This run uses the ASAP7 PDK with modified .lib files. The gates' delay, capacitance and power values were changed, so the results differ from those of the original ASAP7. The other PDK files (.lef, .gds, wire RC) are unchanged.

## config.mk

```make
export PLATFORM = asap7
export DESIGN_NAME = punc_fetch_unit
export DESIGN_NICKNAME = d
export VERILOG_FILES = /design/src/rtl/punc_fetch_pkg.sv /design/src/rtl/punc_pc_reg.sv /design/src/rtl/punc_fetch_unit.sv
export SDC_FILE = /design/constraint.sdc
export NUM_CORES = 1
export LEC_CHECK = 0
export BUFFER_PORTS_ARGS = -buffer_cell BUFx3_ASAP7_75t_R
export CAP_MARGIN = 30
export CORE_ASPECT_RATIO = 0.8
export CORE_MARGIN = 0.75
export CORE_UTILIZATION = 38
export CORNER = TC
export DETAILED_ROUTE_END_ITERATION = 8
export GPL_TIMING_DRIVEN = 0
export PLACE_DENSITY_LB_ADDON = 0.3
export SLEW_MARGIN = 10
export SYNTH_ARGS = -nofsm -noshare
export SYNTH_HDL_FRONTEND = slang
export SYNTH_SLANG_ARGS = --single-unit
export TC_NLDM_LIB_FILES = /design/modified/asap7sc7p5t_AO_RVT_TT_nldm_211120.lib /design/modified/asap7sc7p5t_INVBUF_RVT_TT_nldm_220122.lib /design/modified/asap7sc7p5t_OA_RVT_TT_nldm_211120.lib /design/modified/asap7sc7p5t_SIMPLE_RVT_TT_nldm_211120.lib /design/modified/asap7sc7p5t_SEQ_RVT_TT_nldm_220123.lib
export TNS_END_PERCENT = 20
```

## constraint.sdc

```tcl
# times in ps, capacitances in fF
create_clock -name clk -period 270 [get_ports clk]
set_input_delay 13.5 -clock clk [delete_from_list [all_inputs] [get_ports clk]]
set_output_delay 13.5 -clock clk [all_outputs]
set_load 3 [all_outputs]
```

## src/rtl/punc_fetch_pkg.sv

```systemverilog
// Shared types and defaults for the PUnC instruction-fetch stage.
package punc_fetch_pkg;

  // Fetch FSM encoding; values are visible on the debug state port.
  typedef enum logic [2:0] {
    ST_IDLE  = 3'd0,
    ST_WAIT  = 3'd1,
    ST_VALID = 3'd2,
    ST_DRAIN = 3'd3,
    ST_ERR   = 3'd4
  } fetch_state_e;

  localparam logic [15:0] DEF_RESET_PC = 16'h0000;
  localparam int          DEF_TIMEOUT  = 16;

  // Width of a counter that must reach TIMEOUT-1 (never narrower than 1 bit).
  function automatic int cnt_width(input int timeout);
    return (timeout <= 2) ? 1 : $clog2(timeout);
  endfunction

endpackage

```

## src/rtl/punc_pc_reg.sv

```systemverilog
// Program counter: clear beats load beats increment; hold freezes load/inc only.
module punc_pc_reg #(
  parameter int                ADDR_W   = 16,
  parameter logic [ADDR_W-1:0] RESET_PC = '0
) (
  input  logic              clk,
  input  logic              rst,
  input  logic              hold,
  input  logic              clr,
  input  logic              load,
  input  logic [ADDR_W-1:0] load_data,
  input  logic              inc,
  output logic [ADDR_W-1:0] pc
);

  logic [ADDR_W-1:0] pc_d, pc_q;

  // Next-PC selection; increment wraps naturally at 2^ADDR_W.
  always_comb begin
    pc_d = pc_q;
    if (clr)       pc_d = RESET_PC;
    else if (hold) pc_d = pc_q;
    else if (load) pc_d = load_data;
    else if (inc)  pc_d = pc_q + ADDR_W'(1);
  end

  // PC register.
  always_ff @(posedge clk) begin
    if (rst) pc_q <= RESET_PC;
    else     pc_q <= pc_d;
  end

  assign pc = pc_q;

endmodule

```

## src/rtl/punc_fetch_unit.sv

```systemverilog
// Instruction-fetch stage: owns PC and IR, runs one req/ack read per fetch.
// Handshake: mem_req is held high with a stable mem_addr until the first
// cycle where mem_ack=1; that cycle completes the read and mem_req drops on
// the next cycle, so each request consumes exactly one ack.
module punc_fetch_unit
  import punc_fetch_pkg::*;
#(
  parameter int                ADDR_W   = 16,
  parameter int                DATA_W   = 16,
  parameter logic [ADDR_W-1:0] RESET_PC = DEF_RESET_PC[ADDR_W-1:0],
  parameter int                TIMEOUT  = DEF_TIMEOUT
) (
  input  logic              clk,
  input  logic              rst,
  input  logic              fetch_req,
  input  logic              pc_clr,
  input  logic              pc_w_en,
  input  logic [ADDR_W-1:0] pc_w_data,
  input  logic              pc_inc,
  output logic              mem_req,
  output logic [ADDR_W-1:0] mem_addr,
  input  logic              mem_ack,
  input  logic [DATA_W-1:0] mem_rdata,
  output logic [ADDR_W-1:0] pc,
  output logic [DATA_W-1:0] ir,
  output logic              ir_valid,
  output logic              busy,
  output logic              fetch_err,
  output fetch_state_e      dbg_state
);

  localparam int CNT_W = cnt_width(TIMEOUT);
  localparam logic [CNT_W-1:0] CNT_LAST = CNT_W'(TIMEOUT - 1);

  fetch_state_e      state_d, state_q;
  logic [ADDR_W-1:0] addr_d, addr_q;
  logic [CNT_W-1:0]  cnt_d, cnt_q;
  logic [DATA_W-1:0] ir_d, ir_q;
  logic              ir_valid_d, ir_valid_q;
  logic              err_d, err_q;

  // A read is outstanding in WAIT and in DRAIN (aborted but still unacked).
  assign mem_req   = (state_q == ST_WAIT) || (state_q == ST_DRAIN);
  assign busy      = mem_req;
  assign mem_addr  = addr_q;
  assign ir        = ir_q;
  assign ir_valid  = ir_valid_q;
  assign fetch_err = err_q;
  assign dbg_state = state_q;

  punc_pc_reg #(
    .ADDR_W   (ADDR_W),
    .RESET_PC (RESET_PC)
  ) u_pc (
    .clk       (clk),
    .rst       (rst),
    .hold      (busy),
    .clr       (pc_clr),
    .load      (pc_w_en),
    .load_data (pc_w_data),
    .inc       (pc_inc),
    .pc        (pc)
  );

  // Next-state logic for the fetch FSM, IR, address latch and timeout counter.
  always_comb begin
    state_d    = state_q;
    addr_d     = addr_q;
    cnt_d      = cnt_q;
    ir_d       = ir_q;
    ir_valid_d = ir_valid_q;
    err_d      = err_q;
    case (state_q)
      ST_IDLE, ST_VALID: begin
        if (pc_clr) begin
          // Clear wins over a same-cycle fetch request.
          ir_valid_d = 1'b0;
          state_d    = ST_IDLE;
        end else if (fetch_req) begin
          addr_d     = pc;   // pre-update PC
          cnt_d      = '0;
          ir_valid_d = 1'b0;
          state_d    = ST_WAIT;
        end else if (pc_w_en || pc_inc) begin
          // IR no longer matches the PC once control moves it.
          ir_valid_d = 1'b0;
        end
      end
      ST_WAIT: begin
        if (mem_ack && pc_clr) begin
          // Read finished but the PC was cleared: discard the word.
          state_d = ST_IDLE;
        end else if (mem_ack) begin
          ir_d       = mem_rdata;
          ir_valid_d = 1'b1;
          state_d    = ST_VALID;
        end else if (cnt_q == CNT_LAST) begin
          err_d   = 1'b1;
          state_d = ST_ERR;
        end else begin
          cnt_d = cnt_q + CNT_W'(1);
          if (pc_clr) state_d = ST_DRAIN;
        end
      end
      ST_DRAIN: begin
        if (mem_ack) begin
          ir_valid_d = 1'b0;
          state_d    = ST_IDLE;
        end else if (cnt_q == CNT_LAST) begin
          err_d   = 1'b1;
          state_d = ST_ERR;
        end else begin
          cnt_d = cnt_q + CNT_W'(1);
        end
      end
      ST_ERR:  state_d = ST_ERR;
      default: state_d = ST_IDLE;
    endcase
  end

  // State registers.
  always_ff @(posedge clk) begin
    if (rst) begin
      state_q    <= ST_IDLE;
      addr_q     <= '0;
      cnt_q      <= '0;
      ir_q       <= '0;
      ir_valid_q <= 1'b0;
      err_q      <= 1'b0;
    end else begin
      state_q    <= state_d;
      addr_q     <= addr_d;
      cnt_q      <= cnt_d;
      ir_q       <= ir_d;
      ir_valid_q <= ir_valid_d;
      err_q      <= err_d;
    end
  end

endmodule

```

## asap7_excerpts/config.mk

```make
# Some lines of asap7/config.mk
# The design's config.mk overrides what is set with ?=.
export DONT_USE_CELLS          = *x1p*_ASAP7* *xp*_ASAP7*
export DONT_USE_CELLS          += SDF* ICG*
export MIN_ROUTING_LAYER       ?= M2
export MIN_CLK_ROUTING_LAYER   ?= M4
export MAX_ROUTING_LAYER       ?= M7
```

## asap7_excerpts/tech.lef

```lef
# Some lines of asap7/lef/asap7_tech_1x_201209.lef
LAYER M2
  TYPE ROUTING ;
  DIRECTION HORIZONTAL ;
  WIDTH 0.018 ;
  PITCH 0.045 0.036 ;
END M2
LAYER M3
  TYPE ROUTING ;
  DIRECTION VERTICAL ;
  PITCH 0.036 ;
  WIDTH 0.018 ;
END M3
LAYER M4
  TYPE ROUTING ;
  DIRECTION HORIZONTAL ;
  PITCH 0.048 ;
  WIDTH 0.024 ;
END M4
LAYER M5
  TYPE ROUTING ;
  DIRECTION VERTICAL ;
  PITCH 0.048 ;
  WIDTH 0.024 ;
END M5
LAYER M6
  TYPE ROUTING ;
  DIRECTION HORIZONTAL ;
  PITCH 0.064 ;
  WIDTH 0.032 ;
END M6
LAYER M7
  TYPE ROUTING ;
  DIRECTION VERTICAL ;
  PITCH 0.064 ;
  WIDTH 0.032 ;
  TYPE ROUTING ;
  DIRECTION VERTICAL ;
END M7
# Some lines of asap7/lef/asap7sc7p5t_28_R_1x_220121a.lef
SITE asap7sc7p5t
  CLASS CORE ;
  SIZE 0.054 BY 0.270 ;
END asap7sc7p5t
```

## asap7_excerpts/setRC.tcl

```tcl
# Some lines of asap7/setRC.tcl
# Resistance in kohm and capacitance in fF, per um of wire. Final timing uses extracted values instead.
set_layer_rc -layer M2 -resistance 4.62311E-02 -capacitance 1.84542E-01
set_layer_rc -layer M3 -resistance 3.63251E-02 -capacitance 1.53955E-01
set_layer_rc -layer M4 -resistance 2.03083E-02 -capacitance 1.89434E-01
set_layer_rc -layer M5 -resistance 1.93005E-02 -capacitance 1.71593E-01
set_layer_rc -layer M6 -resistance 1.18619E-02 -capacitance 1.76146E-01
set_layer_rc -layer M7 -resistance 1.25311E-02 -capacitance 1.47030E-01
set_wire_rc -signal -resistance 3.23151E-02 -capacitance 1.73323E-01
set_wire_rc -clock -resistance 5.13971E-02 -capacitance 1.44549E-01
```

## asap7_excerpts/modified/cells.lib

```liberty
/* Modified .lib (not the original ASAP7 values) */
/* Excerpt of the modified library that the flow read. It holds, for a selection of cell families,
   the type with the most total area after synthesis (run 1). Some cells of the worst setup path
   after layout (run 1) are included. Delay tables are given for some arcs of that path, cut to the
   rows and columns near its slews and loads. Of an arc's conditions, only those that set its delay
   on the path are kept. Further tables are examples, with their first few index points only. Units
   and nominal conditions, the same in each file, are given once. Everything else is left out. */
/* /design/modified/asap7sc7p5t_AO_RVT_TT_nldm_211120.lib (modified) */
library (asap7sc7p5t_AO_RVT_TT_nldm_211120) {
  delay_model : table_lookup;
  capacitive_load_unit (1,ff);
  leakage_power_unit : "1pW";
  time_unit : "1ps";
  voltage_unit : "1V";
  nom_voltage : 0.7;
  lu_table_template (delay_template_7x7_x1) {
    variable_1 : input_net_transition;
    variable_2 : total_output_net_capacitance;
  }
  cell (AO21x1_ASAP7_75t_R) {
    area : 0.08748;
    leakage_power () {
      value : 121.333;
    }
    pin (Y) {
      direction : output;
      function : "(A1 * A2) + (B)";
    }
    pin (A1) {
      direction : input;
      capacitance : 0.600507;
    }
    pin (A2) {
      direction : input;
      capacitance : 0.615622;
    }
    pin (B) {
      direction : input;
      capacitance : 0.616396;
    }
  }
  cell (AOI22x1_ASAP7_75t_R) {
    area : 0.1458;
    pin (Y) {
      direction : output;
      function : "(!A1 * !B1) + (!A1 * !B2) + (!A2 * !B1) + (!A2 * !B2)";
      timing () {
        related_pin : "B2";
        timing_sense : negative_unate;
        timing_type : combinational;
        when : "(!A1 * !A2 * B1)";
        cell_fall (delay_template_7x7_x1) {
          index_1 ("20, 40");
          index_2 ("2.88, 5.76");
          values ( \
            "19.7676, 27.4811", \
            "25.5371, 34.1569" \
          );
        }
      }
    }
    pin (A1) {
      direction : input;
      capacitance : 1.15695;
    }
    pin (A2) {
      direction : input;
      capacitance : 1.30191;
    }
    pin (B1) {
      direction : input;
      capacitance : 1.05565;
    }
    pin (B2) {
      direction : input;
      capacitance : 1.21106;
    }
  }
}
/* /design/modified/asap7sc7p5t_INVBUF_RVT_TT_nldm_220122.lib (modified) */
library (asap7sc7p5t_INVBUF_RVT_TT_nldm_211120) {
  lu_table_template (delay_template_7x7_x1) {
    variable_1 : input_net_transition;
    variable_2 : total_output_net_capacitance;
  }
  power_lut_template (power_template_7x7_x1) {
    variable_1 : input_transition_time;
    variable_2 : total_output_net_capacitance;
  }
  cell (BUFx2_ASAP7_75t_R) {
    area : 0.0729;
    leakage_power () {
      value : 102.319;
    }
    pin (Y) {
      direction : output;
      function : "A";
      timing () {
        related_pin : "A";
        timing_sense : positive_unate;
        timing_type : combinational;
        cell_fall (delay_template_7x7_x1) {
          index_1 ("10, 20, 40, 80");
          index_2 ("1.44, 2.88, 5.76, 11.52");
          values ( \
            "18.3404, 21.1345, 25.9242, 34.7318", \
            "21.6892, 24.4054, 29.1341, 38.0345", \
            "27.5469, 30.4137, 35.2222, 44.0653", \
            "35.627, 38.7157, 43.7717, 52.7103" \
          );
        }
      }
      internal_power () {
        related_pin : "A";
        rise_power (power_template_7x7_x1) {
          index_1 ("5, 10, 20");
          index_2 ("1.44, 2.88, 5.76");
          values ( \
            "0.239834, 0.251304, 0.26166", \
            "0.234804, 0.245321, 0.25705", \
            "0.224334, 0.231048, 0.238579" \
          );
        }
      }
    }
    pin (A) {
      direction : input;
      capacitance : 0.438109;
    }
  }
  cell (INVx1_ASAP7_75t_R) {
    area : 0.04374;
    leakage_power () {
      value : 44.5082;
    }
    pin (Y) {
      direction : output;
      function : "!A";
      timing () {
        related_pin : "A";
        timing_sense : negative_unate;
        timing_type : combinational;
        cell_rise (delay_template_7x7_x1) {
          index_1 ("5, 10, 20");
          index_2 ("0.72, 1.44");
          values ( \
            "4.835, 6.88887", \
            "6.08955, 8.13113", \
            "8.11524, 10.688" \
          );
        }
      }
    }
    pin (A) {
      direction : input;
      capacitance : 0.483544;
    }
  }
}
/* /design/modified/asap7sc7p5t_OA_RVT_TT_nldm_211120.lib (modified) */
library (asap7sc7p5t_OA_RVT_TT_nldm_211120) {
  lu_table_template (delay_template_7x7_x1) {
    variable_1 : input_net_transition;
    variable_2 : total_output_net_capacitance;
  }
  power_lut_template (power_template_7x7_x1) {
    variable_1 : input_transition_time;
    variable_2 : total_output_net_capacitance;
  }
  cell (OA211x2_ASAP7_75t_R) {
    area : 0.11664;
    leakage_power () {
      value : 134.679;
    }
    pin (Y) {
      direction : output;
      function : "(A1 * B * C) + (A2 * B * C)";
      timing () {
        related_pin : "B";
        timing_sense : positive_unate;
        timing_type : combinational;
        when : "(A1 * A2 * C)";
        cell_fall (delay_template_7x7_x1) {
          index_1 ("5, 10, 20");
          index_2 ("1.44, 2.88");
          values ( \
            "29.4756, 32.8432", \
            "30.9417, 34.3376", \
            "33.7141, 37.0936" \
          );
        }
      }
      internal_power () {
        related_pin : "C";
        when : "(!A1 * A2 * B)";
        rise_power (power_template_7x7_x1) {
          index_1 ("5, 10");
          index_2 ("1.44, 2.88, 5.76");
          values ( \
            "0.195223, 0.201635, 0.209828", \
            "0.193178, 0.199735, 0.208491" \
          );
        }
      }
    }
    pin (A1) {
      direction : input;
      capacitance : 0.468568;
    }
    pin (A2) {
      direction : input;
      capacitance : 0.496232;
    }
    pin (B) {
      direction : input;
      capacitance : 0.37806;
    }
    pin (C) {
      direction : input;
      capacitance : 0.388276;
    }
  }
}
/* /design/modified/asap7sc7p5t_SIMPLE_RVT_TT_nldm_211120.lib (modified) */
library (asap7sc7p5t_SIMPLE_RVT_TT_nldm_211120) {
  lu_table_template (delay_template_7x7_x1) {
    variable_1 : input_net_transition;
    variable_2 : total_output_net_capacitance;
  }
  cell (AND4x1_ASAP7_75t_R) {
    area : 0.10206;
    leakage_power () {
      value : 45.1426;
    }
    pin (Y) {
      direction : output;
      function : "(A * B * C * D)";
      timing () {
        related_pin : "A";
        timing_sense : positive_unate;
        timing_type : combinational;
        cell_rise (delay_template_7x7_x1) {
          index_1 ("5, 10");
          index_2 ("0.72, 1.44");
          values ( \
            "22.4538, 25.9707", \
            "23.4161, 26.9632" \
          );
        }
      }
    }
    pin (A) {
      direction : input;
      capacitance : 0.570835;
    }
    pin (B) {
      direction : input;
      capacitance : 0.53042;
    }
    pin (C) {
      direction : input;
      capacitance : 0.527332;
    }
    pin (D) {
      direction : input;
      capacitance : 0.545068;
    }
  }
  cell (NAND2x1_ASAP7_75t_R) {
    area : 0.08748;
    leakage_power () {
      value : 50.1795;
    }
    pin (Y) {
      direction : output;
      function : "(!A) + (!B)";
      timing () {
        related_pin : "A";
        timing_sense : negative_unate;
        timing_type : combinational;
        cell_rise (delay_template_7x7_x1) {
          index_1 ("5, 10, 20");
          index_2 ("0.72, 1.44, 2.88");
          values ( \
            "8.82053, 11.3401, 16.2544", \
            "10.2786, 12.8809, 17.7788", \
            "13.3881, 15.9413, 20.8999" \
          );
        }
      }
    }
    pin (A) {
      direction : input;
      capacitance : 0.722834;
    }
    pin (B) {
      direction : input;
      capacitance : 0.722942;
    }
  }
  cell (NOR2x1_ASAP7_75t_R) {
    area : 0.08748;
    leakage_power () {
      value : 45.1345;
    }
    pin (Y) {
      direction : output;
      function : "(!A * !B)";
      timing () {
        related_pin : "A";
        timing_sense : negative_unate;
        timing_type : combinational;
        cell_rise (delay_template_7x7_x1) {
          index_1 ("10, 20, 40");
          index_2 ("2.88, 5.76");
          values ( \
            "19.8085, 31.1691", \
            "22.6358, 34.0249", \
            "27.6244, 39.4956" \
          );
        }
      }
    }
    pin (A) {
      direction : input;
      capacitance : 1.06144;
    }
    pin (B) {
      direction : input;
      capacitance : 1.07821;
    }
  }
  cell (OR4x1_ASAP7_75t_R) {
    area : 0.10206;
    leakage_power () {
      value : 70.1733;
    }
    pin (Y) {
      direction : output;
      function : "(A) + (B) + (C) + (D)";
      timing () {
        related_pin : "C";
        timing_sense : positive_unate;
        timing_type : combinational;
        cell_fall (delay_template_7x7_x1) {
          index_1 ("10, 20, 40, 80");
          index_2 ("0.72, 1.44");
          values ( \
            "24.0644, 26.7103", \
            "25.3784, 28.0342", \
            "27.8863, 30.5336", \
            "31.7881, 34.5536" \
          );
        }
      }
    }
    pin (A) {
      direction : input;
      capacitance : 0.554443;
    }
    pin (B) {
      direction : input;
      capacitance : 0.513225;
    }
    pin (C) {
      direction : input;
      capacitance : 0.509433;
    }
    pin (D) {
      direction : input;
      capacitance : 0.527526;
    }
  }
}
/* /design/modified/asap7sc7p5t_SEQ_RVT_TT_nldm_220123.lib (modified) */
library (asap7sc7p5t_SEQ_RVT_TT_nldm_220123) {
  lu_table_template (delay_template_7x7) {
    variable_1 : input_net_transition;
    variable_2 : total_output_net_capacitance;
  }
  power_lut_template (passive_power_template_7x1) {
    variable_1 : input_transition_time;
  }
  cell (DFFHQNx1_ASAP7_75t_R) {
    area : 0.2916;
    leakage_power () {
      value : 220.548;
    }
    pin (QN) {
      direction : output;
      function : "IQN";
      timing () {
        related_pin : "CLK";
        timing_sense : non_unate;
        timing_type : rising_edge;
        cell_fall (delay_template_7x7) {
          index_1 ("10, 20, 40");
          index_2 ("2.88, 5.76, 11.52");
          values ( \
            "64.3241, 77.4964, 99.3605", \
            "67.7916, 80.9671, 102.839", \
            "73.757, 86.9348, 108.823" \
          );
        }
      }
    }
    pin (CLK) {
      direction : input;
      capacitance : 0.450999;
      internal_power () {
        when : "(!D * !QN)";
        fall_power (passive_power_template_7x1) {
          index_1 ("5, 10");
          values ( \
            "0.958308, 0.952576" \
          );
        }
      }
    }
    pin (D) {
      direction : input;
      capacitance : 0.530881;
    }
    ff (IQN,IQNN) {
      clocked_on : "CLK";
      next_state : "!D";
    }
  }
}
```

# results with the modified .lib
Cells and area after synthesis (run 1), for the excerpt's cell types:

Instances and area
* DFFHQNx1: number 57, area 16.621 µm²
* OA211x2: number 45, area 5.249 µm²
* BUFx2: number 60, area 4.374 µm²
* NAND2x1: number 43, area 3.762 µm²
* INVx1: number 62, area 2.712 µm²
* OR4x1: number 17, area 1.735 µm²
* AO21x1: number 19, area 1.662 µm²
* NOR2x1: number 9, area 0.787 µm²
* AND4x1: number 7, area 0.714 µm²
* AOI22x1: number 1, area 0.146 µm²
* types not in the excerpt (23): number 82, area 9.215 µm²
* all cells: number 402, area 46.977 µm²

Slew, load and delay along the final worst setup path (run 1):

With extracted wires. A load is pins plus wire; the timer also models wire resistance, so a delay can differ from the table's value at that load.

* path type: flip-flop to flip-flop
* launch clock arrival: 54.0 ps

Arcs
* DFFHQNx1: timing arc CLK->QN, transitions rise->fall, wire delay to the input 0.0 ps, input slew 20.2 ps, fanout 5, load capacitance 3.27 fF, cell delay 69.5 ps, output arrival 123.5 ps
* BUFx2: timing arc A->Y, transitions fall->fall, wire delay to the input 0.2 ps, input slew 40.4 ps, fanout 10, load capacitance 8.56 fF, cell delay 39.2 ps, output arrival 162.9 ps
* NOR2x1: timing arc A->Y, transitions fall->rise, wire delay to the input 0.7 ps, input slew 32.3 ps, fanout 3, load capacitance 3.18 fF, cell delay 26.8 ps, output arrival 190.3 ps
* AOI22x1: timing arc B2->Y, transitions rise->fall, wire delay to the input 0.2 ps, input slew 34.9 ps, fanout 5, load capacitance 3.30 fF, cell delay 25.2 ps, output arrival 215.7 ps
* OR4x1: timing arc C->Y, transitions fall->fall, wire delay to the input 0.4 ps, input slew 32.1 ps, fanout 1, load capacitance 0.70 fF, cell delay 26.8 ps, output arrival 242.9 ps
* OA211x2: timing arc B->Y, transitions fall->fall, wire delay to the input 0.1 ps, input slew 9.0 ps, fanout 1, load capacitance 0.47 fF, cell delay 28.4 ps, output arrival 271.4 ps
* BUFx2: timing arc A->Y, transitions fall->fall, wire delay to the input 0.0 ps, input slew 10.2 ps, fanout 1, load capacitance 0.60 fF, cell delay 16.8 ps, output arrival 288.2 ps

* arrival: 288.2 ps
* required time: 321.7 ps
* path slack: 33.5 ps

# results with the modified .lib
==> results of run 1 <==
how the worst max path moves through the flow:
stage / from / endpoint / cells past startpoint
6_report: dbg_state[0]$_SDFFE_PP0P_ / cnt_q[2]$_SDFFE_PP0P_ / 6
4_1_cts: dbg_state[0]$_SDFFE_PP0P_ / cnt_q[0]$_SDFFE_PP0P_ / 6
3_5_place_dp: dbg_state[0]$_SDFFE_PP0P_ / cnt_q[2]$_SDFFE_PP0P_ / 6
2_1_floorplan: dbg_state[0]$_SDFFE_PP0P_ / u_pc.pc[14]$_SDFFE_PP0P_ / 6
5_1_grt: dbg_state[0]$_SDFFE_PP0P_ / cnt_q[0]$_SDFFE_PP0P_ / 6
3_3_place_gp: dbg_state[0]$_SDFFE_PP0P_ / cnt_q[2]$_SDFFE_PP0P_ / 6
where the power goes:
part | internal, mW | switching [mW]
sequential | 0.441 | 0.00524
combinational | 0.0929 | 0.0625
clock | 0.100 | 0.105
metrics by stage:
step           hold WS [ps]  setup WS [ps]  power (mW)  area (um^2)
6_report               2.34           33.5       0.807         61.4
3_3_place_gp           37.9           43.6       0.608         57.0
5_1_grt                1.19           27.4       0.824         61.4
2_1_floorplan          23.7           53.3       0.561         47.0
3_5_place_dp           38.2           40.5       0.609         57.0
4_1_cts               0.269           37.3       0.811         61.4
cell usage in the layout (no fill, tap or decap), drive strengths merged, types with 2 or more instances in the layout:
cell / instances
OR3: 8
AND5: 2
OAI21: 2
INV: 69
AO21: 19
AND4: 7
AO22: 2
AOI21: 11
OR4: 17
AND3: 4
OA21: 11
CKINVDC: 2
OR2: 7
OR5: 6
AND2: 3
DFFHQN: 57
NAND2: 43
BUF: 204
AOI211: 2
AO32: 2
OA211: 45
NOR2: 9
layout make-up:
| type | count | area (um^2) | area share |
|---|---|---|---|
| plain buffers | 73 | 5.77 | 0.0941 |
| clock buffers | 9 | 0.919 | 0.0150 |
| clock inverters | 7 | 1.15 | 0.0188 |
| inverters | 64 | 2.83 | 0.0461 |
| multi-input cells | 208 | 21.8 | 0.354 |
| flip-flops and latches | 57 | 16.6 | 0.271 |
| well taps | 72 | 2.10 | 0.0342 |
| repair buffers | 122 | 10.2 | 0.167 |
layer usage:
metal / up-vias / GRT usage / routed length [um]
M3: 278 / 0.150 / 474
M2: 2070 / 0.202 / 454
M5: 0 / 0.0289 / 41
M7: - / 0 / 0
M1: 1586 / - / -
M6: 0 / 0 / 0
M4: 64 / 0.0327 / 115
worst max-delay path, cell delays in order (launching register included):
cell	delay (ps)
DFFHQNx1	70
BUFx2	39
NOR2x1	27
AOI22x1	25
OR4x1	27
OA211x2	28
BUFx2	17
sequential cells by signal, indices dropped and copies added (netlist names):
register / cells
ir_valid: 1
u_pc.pc: 16
mem_addr: 16
ir: 16
dbg_state: 3
fetch_err: 1
cnt_q: 4
cells by family after synthesis:
logic type	count (synthesis)	share of synthesized area
compound gates	100	0.246
buf+inv	137	0.183
flops	57	0.354
simple gates	108	0.217
==> impl_metrics.env, run 1 <==
export IMPL_seq_area_frac_synth=0.354
export IMPL_syn_inst=402
export IMPL_ir_worst_vdd_uv=3620
export IMPL_min_from="pc_inc"
export IMPL_ys_flop_type="DFFHQNx1"
export IMPL_wl_um=1090
export IMPL_ant_nets=0
export IMPL_hold_path_depth=5
export IMPL_worst_ep_arrival_time_ps=288
export IMPL_finalSetupTns_ps=0
export IMPL_cts_tree="built"
export IMPL_clkTransAtPathRegs_ps=20
export IMPL_fill_cells=630
export IMPL_maxSlewHeadroom=0.825
export IMPL_drcViolationCount=0
export IMPL_synth_seq_cells=57
export IMPL_rsz0062_at_grt="false"
export IMPL_cellPowerDensity_nw_per_um2=13200
export IMPL_die_h_um=11.4
export IMPL_io_buffer_count=91
export IMPL_synthTopCellsByCount="INVx1, BUFx2, DFFHQNx1, OA211x2, NAND2x1"
export IMPL_worstMarginPinSlew_ps=56.1
export IMPL_async_reset_ff_frac=0
export IMPL_post_cts_resized=0
export IMPL_routedWlPerCell_um=1.77
export IMPL_grt_first_pass_wirelength_um=1740
export IMPL_drt_iter0_drc=66
export IMPL_num_vias=3998
export IMPL_insertion_delay_ps=54
export IMPL_hold_violations=0
export IMPL_status="complete, no violations"
export IMPL_rr_worst_depth=6
export IMPL_die_w_um=13.9
export IMPL_hold_buffers=31
export IMPL_reg2reg_from="dbg_state[0]$_SDFFE_PP0P_"
export IMPL_avgSynthCellArea_um2=0.117
export IMPL_synth_warnings=1
export IMPL_worstHoldEndpoint="u_pc.pc[10]$_SDFFE_PP0P_"
export IMPL_cts_max_level=3
export IMPL_first_pass_iters=4
export IMPL_pin_count=94
export IMPL_design_core_area_um2=121
export IMPL_rows=36
export IMPL_yosys_cell_count_top_type="INVx1"
export IMPL_utilization=0.508
export IMPL_hpwl_um=816
export IMPL_synth_area_leaders="DFFHQNx1, OA211x2, BUFx2, NAND2x1, INVx1"
export IMPL_synth_area_um2=47.0
export IMPL_finClkSkew_ps=3.78
export IMPL_area_delta_synth_final_pct=30.6
export IMPL_fin_crit_sh=0.876
export IMPL_yosysTopAreaCell="DFFHQNx1"
export IMPL_final_cells=612
export IMPL_drv_slew=0
export IMPL_cap_violations=0
export IMPL_p_leak_nw=49.6
export IMPL_ys_types=33
export IMPL_gp_congestion=0.556
export IMPL_die_area_um2=159
export IMPL_layout_drive_gt1_share=0.524
export IMPL_gr_usage_all_layers=0.0841
export IMPL_dpl_cell_count=565
export IMPL_start_kind="register"
export IMPL_grt_max_degree=13
export IMPL_grt_pass1_vias=3783
export IMPL_cts_root_buf="BUFx4"
export IMPL_critPathRequiredTime_ps=322
export IMPL_nets=574
export IMPL_fmax_ghz=4.23
export IMPL_n_antenna_cell=0
export IMPL_cts_sinks=57
export IMPL_finalSetupViolCount=0
export IMPL_yosysTopAreaCellShare=0.354
export IMPL_clk_path_buf_depth=2
export IMPL_cp_end_kind="register"
export IMPL_avgViaCountPerCell=6.53
export IMPL_synth_nets=441
export IMPL_reg2reg_to="cnt_q[2]$_SDFFE_PP0P_"
export IMPL_holdCritPathClass="in2reg"
export IMPL_overflow=0
export IMPL_crit_type="reg2reg"
export IMPL_path_max_fanout=10
export IMPL_start_util=0.389
export IMPL_period_needed_ps=237
export IMPL_rrSetupSlack_ps=33
export IMPL_cts_buffers=9
export IMPL_post_cts_setup_buffer_count=0
No activity file was read; power rests on OpenSTA's default activity.
==> run 2, diff against run 1 <==
--- a/config.mk
+++ b/config.mk
@@ -9,12 +9,11 @@
 export CAP_MARGIN = 30
 export CORE_ASPECT_RATIO = 0.8
 export CORE_MARGIN = 0.75
-export CORE_UTILIZATION = 38
+export CORE_UTILIZATION = 50
 export CORNER = TC
 export DETAILED_ROUTE_END_ITERATION = 8
 export GPL_TIMING_DRIVEN = 0
 export PLACE_DENSITY_LB_ADDON = 0.3
-export SLEW_MARGIN = 10
 export SYNTH_ARGS = -nofsm -noshare
 export SYNTH_HDL_FRONTEND = slang
 export SYNTH_SLANG_ARGS = --single-unit
==> constraint.sdc (replaced) <==
# times in ps, capacitances in fF
create_clock -name clk -period 250 [get_ports clk]
set_input_delay 12.5 -clock clk [delete_from_list [all_inputs] [get_ports clk]]
set_output_delay 12.5 -clock clk [all_outputs]
set_load 3 [all_outputs]
# results with the modified .lib
==> run 2 against run 1 <==
  * Clock skew shrank 0.62 ps
  * Routed wire length shrank 5.2%
  * Die area shrank 21%
  * Combinational power grew 8%
  * Worst hold slack lost 0.72 ps
  * Final cell count shrank 1.5%
  * Cell area shrank 1.3%
  * First-iteration DRC count grew 52%
  * Sequential cell count is the same
  * Global-route usage grew 1.9 points
  * Power grew 6.9%
  * Critical path depth is the same
  * Critical path type unchanged
  * Largest power group unchanged
  * Highest routed layer is now M6
==> impl_metrics.env, run 2 (synthesized netlist as in run 1, its figures left out) <==
export IMPL_cp_end_kind="register"
export IMPL_routedWlPerCell_um=1.71
export IMPL_cts_tree="built"
export IMPL_pin_count=94
export IMPL_cts_max_level=3
export IMPL_cts_buffers=9
export IMPL_ant_nets=0
export IMPL_grt_max_degree=11
export IMPL_cap_violations=0
export IMPL_drcViolationCount=0
export IMPL_max_stage_delay_ps=70
export IMPL_nets=575
export IMPL_rsz0062_at_grt="false"
export IMPL_p_sw_mw=0.174
export IMPL_hold_violations=0
export IMPL_rows=31
export IMPL_gr_usage_all_layers=0.103
export IMPL_first_pass_iters=6
export IMPL_fill_cells=498
export IMPL_hpwl_um=765
export IMPL_layout_drive_gt1_share=0.525
export IMPL_clkPwrFrac=0.245
export IMPL_layout_commonest_cell="BUFx3"
export IMPL_post_place_ws_ps=23.0
export IMPL_die_h_um=10.2
export IMPL_worstPathCellList="BUFx2 > NOR2x1 > AOI22x1 > OR4x1 > OA211x2 > BUFx2"
export IMPL_holdCritPathClass="in2reg"
export IMPL_fmax_ghz=4.29
export IMPL_critPathRequiredTime_ps=300
export IMPL_status="complete, no violations"
export IMPL_finalSetupTns_ps=0
export IMPL_grt_first_pass_wirelength_um=1650
export IMPL_period_needed_ps=233
export IMPL_wl_um=1030
export IMPL_finClkSkew_ps=3.16
export IMPL_worstMarginPinSlew_ps=54.8
export IMPL_fin_crit_sh=0.932
export IMPL_io_buffer_count=91
export IMPL_clkTransAtPathRegs_ps=18
export IMPL_die_w_um=12.3
export IMPL_crit_type="reg2reg"
export IMPL_overflow=0
export IMPL_avgViaCountPerCell=6.64
export IMPL_wl_m3_um=451
export IMPL_path_max_fanout=10
export IMPL_p_comb_frac=0.194
export IMPL_num_vias=4002
export IMPL_cts_sinks=57
export IMPL_maxSlewHeadroom=0.829
export IMPL_cpMostUsedCell="BUFx2"
export IMPL_grt_pass1_vias=3742
export IMPL_p_int_mw=0.689
export IMPL_setup_ws_ps=17.1
export IMPL_start_util=0.520
export IMPL_post_cts_resized=0
export IMPL_wl_m4_um=122
export IMPL_drt_iter0_drc=100
export IMPL_gp_congestion=0.555
export IMPL_layout_common_cells="BUFx3, BUFx2, INVx1"
export IMPL_cts_root_buf="BUFx4"
export IMPL_cp_slowest_cell="DFFHQNx1"
export IMPL_switching_share=0.202
export IMPL_cellPowerDensity_nw_per_um2=14200
export IMPL_n_antenna_cell=0
export IMPL_finalSetupViolCount=0
export IMPL_wl_m2_um=402
export IMPL_area_delta_synth_final_pct=29.0
export IMPL_worst_ep_arrival_time_ps=283
export IMPL_p_leak_nw=49.4
export IMPL_insertion_delay_ps=54
export IMPL_drv_slew=0
export IMPL_die_area_um2=125
export IMPL_start_kind="register"
export IMPL_design_core_area_um2=90.4
export IMPL_clk_path_buf_depth=2
export IMPL_p_seq_frac=0.561
export IMPL_ir_worst_vdd_uv=7070
run 2: cell type report:
class	count	area, um^2	share of cell area
flip-flops and latches	57	16.6	0.274
inverters	64	2.83	0.0467
repair buffers	123	10.3	0.170
clock inverters	6	0.496	0.00818
clock buffers	10	1.02	0.0168
plain buffers	73	5.77	0.0953
well taps	62	1.81	0.0298
multi-input cells	208	21.8	0.359
run 2: path summary, 6_finish.rpt:
path,startpoint,end,slack (ps),cells past startpoint
max,dbg_state[0]$_SDFFE_PP0P_,cnt_q[2]$_SDFFE_PP0P_,17,6
min reg2reg,fetch_err$_SDFFE_PP0P_,fetch_err$_SDFFE_PP0P_,55,1
min,pc_inc,u_pc.pc[10]$_SDFFE_PP0P_,2,5
max reg2reg,dbg_state[0]$_SDFFE_PP0P_,cnt_q[2]$_SDFFE_PP0P_,17,6
run 2: what timing repair did:
item	4_1_cts	5_1_grt
hold buffers	32	0
setup buffers	0	0
hold endpoints to repair	30	0
run 2: per-stage QoR:
stage / utilization / hold slack, ps / std cells / instance area, um^2 / power [mW]
after floorplan: - / 22.7 / 402 / 47.0 / 0.606
after global placement: 0.628 / 35.6 / 555 / 56.7 / 0.656
after detailed placement: 0.628 / 35.7 / 555 / 56.7 / 0.657
after CTS: 0.670 / 0.243 / 603 / 60.6 / 0.865
after global routing: 0.670 / 0.207 / 603 / 60.6 / 0.880
final: 0.670 / 1.62 / 603 / 60.6 / 0.863
run 2: power groups by stage:
stage / sequential (mW) / clock, mW / combinational, mW
after global routing: 0.483 / 0.222 / 0.174
after global placement: 0.500 / 0 / 0.156
after detailed placement: 0.500 / 0 / 0.157
final: 0.484 / 0.211 / 0.168
after floorplan: 0.499 / 0 / 0.106
after CTS: 0.484 / 0.214 / 0.168
run 2: per-layer routing:
metal  track usage  up-vias  share of wire
M5          0.0373        2          0.050
M4          0.0463       65           0.12
M3           0.188      304           0.44
M6               0        0        0.00097
M7               0        -              0
M2           0.235     2043           0.39
M1               -     1588              -
run 2: critical path, delay by kind of cell (launching register included):
kind	cells	cell delay, ps
AOI/OAI and AO/OA	2	52
buffers and inverters	2	56
DFF	1	70
and+or+nand+nor	2	51
==> run 3, diff against run 2 <==
--- a/config.mk
+++ b/config.mk
@@ -9,10 +9,11 @@
 export CAP_MARGIN = 30
 export CORE_ASPECT_RATIO = 0.8
 export CORE_MARGIN = 0.75
-export CORE_UTILIZATION = 50
+export CORE_UTILIZATION = 39
 export CORNER = TC
 export DETAILED_ROUTE_END_ITERATION = 8
 export GPL_TIMING_DRIVEN = 0
+export HOLD_SLACK_MARGIN = 15.0
 export PLACE_DENSITY_LB_ADDON = 0.3
 export SYNTH_ARGS = -nofsm -noshare
 export SYNTH_HDL_FRONTEND = slang
==> constraint.sdc (replaced) <==
# times in ps, capacitances in fF
create_clock -name clk -period 250 [get_ports clk]
set_input_delay 37.5 -clock clk [delete_from_list [all_inputs] [get_ports clk]]
set_output_delay 37.5 -clock clk [all_outputs]
set_load 3 [all_outputs]
# results with the modified .lib
==> run 3 against run 2 <==
  * Routed wire length increased by 3.1%
  * Setup slack got worse by 8.2 ps
  * First-iteration DRC count decreased by 17%
  * Core utilization decreased by 17 points
  * Critical endpoint is now mem_req
  * Largest cell class unchanged
  * Largest power group unchanged
  * Highest routed layer is now M5
==> impl_metrics.env, run 3 (synthesized netlist as in run 1, its figures left out) <==
export IMPL_grt_max_degree=12
export IMPL_worst_ep_arrival_time_ps=204
export IMPL_setup_ws_ps=8.85
export IMPL_p_seq_frac=0.563
export IMPL_cts_buffers=9
export IMPL_cts_root_buf="BUFx4"
export IMPL_cap_violations=0
export IMPL_fmax_ghz=4.15
export IMPL_post_place_ws_ps=21.1
export IMPL_status="complete, no violations"
export IMPL_grt_first_pass_wirelength_um=1700
export IMPL_layout_common_cells="BUFx3, BUFx2, INVx1"
export IMPL_pin_count=94
export IMPL_layout_drive_gt1_share=0.510
export IMPL_maxSlewHeadroom=0.825
export IMPL_p_sw_mw=0.180
export IMPL_cellPowerDensity_nw_per_um2=14300
export IMPL_hold_violations=0
export IMPL_ir_worst_vdd_uv=3560
export IMPL_design_core_area_um2=119
export IMPL_fill_cells=658
export IMPL_crit_type="reg2out"
export IMPL_rrSetupSlack_ps=18
export IMPL_cts_max_level=3
export IMPL_layout_commonest_cell="BUFx3"
export IMPL_io_buffer_count=91
export IMPL_path_max_fanout=10
export IMPL_die_area_um2=156
export IMPL_clkPwrFrac=0.249
export IMPL_rsz0062_at_grt="false"
export IMPL_rr_worst_depth=5
export IMPL_worstHoldEndpoint="u_pc.pc[8]$_SDFFE_PP0P_"
export IMPL_drcViolationCount=0
export IMPL_clk_path_buf_depth=2
export IMPL_drt_iter0_drc=83
export IMPL_finalSetupTns_ps=0
export IMPL_worstMarginPinSlew_ps=56.0
export IMPL_drv_slew=0
export IMPL_nets=558
export IMPL_cts_sinks=57
export IMPL_p_leak_nw=49.2
export IMPL_critPathRequiredTime_ps=213
export IMPL_clkTransAtPathRegs_ps=19
export IMPL_num_vias=3951
export IMPL_die_w_um=13.8
export IMPL_switching_share=0.210
export IMPL_routedWlPerCell_um=1.78
export IMPL_use_m4=0.0331
export IMPL_finClkSkew_ps=4.22
export IMPL_gr_usage_all_layers=0.0850
export IMPL_insertion_delay_ps=55
export IMPL_rows=36
export IMPL_first_pass_iters=3
export IMPL_m3_usage=0.152
export IMPL_hold_path_depth=3
export IMPL_regArea_um2=16.6
export IMPL_n_antenna_cell=0
export IMPL_start_util=0.394
export IMPL_grt_pass1_vias=3592
export IMPL_p_int_mw=0.678
export IMPL_finalSetupViolCount=0
export IMPL_grt_util_m2=0.200
export IMPL_ant_nets=0
export IMPL_p_comb_frac=0.188
export IMPL_multi_input_area_um2=21.8
export IMPL_start_kind="register"
export IMPL_hpwl_um=811
export IMPL_wl_um=1060
export IMPL_gp_congestion=0.557
export IMPL_reg2reg_from="u_pc.pc[2]$_SDFFE_PP0P_"
export IMPL_cp_end_kind="primary output"
export IMPL_die_h_um=11.3
export IMPL_period_needed_ps=241
export IMPL_area_delta_synth_final_pct=27.3
export IMPL_reg2reg_to="u_pc.pc[12]$_SDFFE_PP0P_"
export IMPL_cts_tree="built"
export IMPL_avgViaCountPerCell=6.63
export IMPL_fin_crit_sh=0.965
export IMPL_min_from="pc_w_data[8]"
export IMPL_grt_busiest_layer="M2"
export IMPL_overflow=0
export IMPL_holdCritPathClass="in2reg"
[run 3: worst max-delay path, cell delays in order, from the launching register on]
cell	delay [ps]
DFFHQNx1	68
INVx2	22
AND2x2	26
BUFx2	17
BUFx3	17
[run 3: per-stage QoR]
| step | area [um^2] | power (mW) | std cells | util | hold WS [ps] |
|---|---|---|---|---|---|
| after global placement | 57.0 | 0.657 | 565 | 0.479 | 55.6 |
| after CTS | 59.3 | 0.860 | 591 | 0.498 | 15.0 |
| after detailed placement | 57.0 | 0.658 | 565 | 0.479 | 55.2 |
| after global routing | 59.8 | 0.876 | 596 | 0.502 | 15.8 |
| final | 59.8 | 0.858 | 596 | 0.502 | 17.3 |
| after floorplan | 47.0 | 0.606 | 402 | - | 47.7 |
[run 3: final cells by class]
cell class              count  area share
clock buffers               9      0.0154
plain buffers              73      0.0975
well taps                  72      0.0351
inverters                  64      0.0473
repair buffers            106       0.152
multi-input cells         208       0.364
flip-flops and latches     57       0.278
clock inverters             7      0.0110
[run 3: worst max path at each step]
stage,startpoint,endpoint,slack [ps],cells past startpoint
final,dbg_state[0]$_SDFFE_PP0P_,mem_req,9,4
after global routing,dbg_state[0]$_SDFFE_PP0P_,mem_req,0.6,4
after CTS,dbg_state[2]$_SDFFE_PP0P_,mem_req,3,4
after detailed placement,pc_w_en,u_pc.pc[9]$_SDFFE_PP0P_,21,8
after global placement,pc_w_en,u_pc.pc[14]$_SDFFE_PP0P_,22,8
after floorplan,dbg_state[0]$_SDFFE_PP0P_,u_pc.pc[14]$_SDFFE_PP0P_,33,6
[run 3: routing by layer]
| metal | wire length [um] | vias to the layer above |
|---|---|---|
| M1 | - | 1554 |
| M2 | 446 | 2027 |
| M3 | 460 | 293 |
| M4 | 101 | 77 |
| M5 | 53 | 0 |
| M6 | 0 | 0 |
| M7 | 0 | - |
[run 3: what timing repair did]
| item | 4_1_cts | 5_1_grt |
|---|---|---|
| gates resized for setup | 0 | 2 |
| setup buffers | 0 | 4 |
| endpoints found under the setup margin | 0 | 1 |
| hold buffers | 10 | 1 |
| hold endpoints to repair | 9 | 1 |
[run 3: power groups by stage]
stage / combinational [mW] / clock, mW / sequential (mW)
CTS: 0.161 / 0.216 / 0.483
global route: 0.168 / 0.225 / 0.483
global placement: 0.157 / 0 / 0.500
detailed placement: 0.158 / 0 / 0.500
finish: 0.161 / 0.214 / 0.483
floorplan: 0.106 / 0 / 0.499
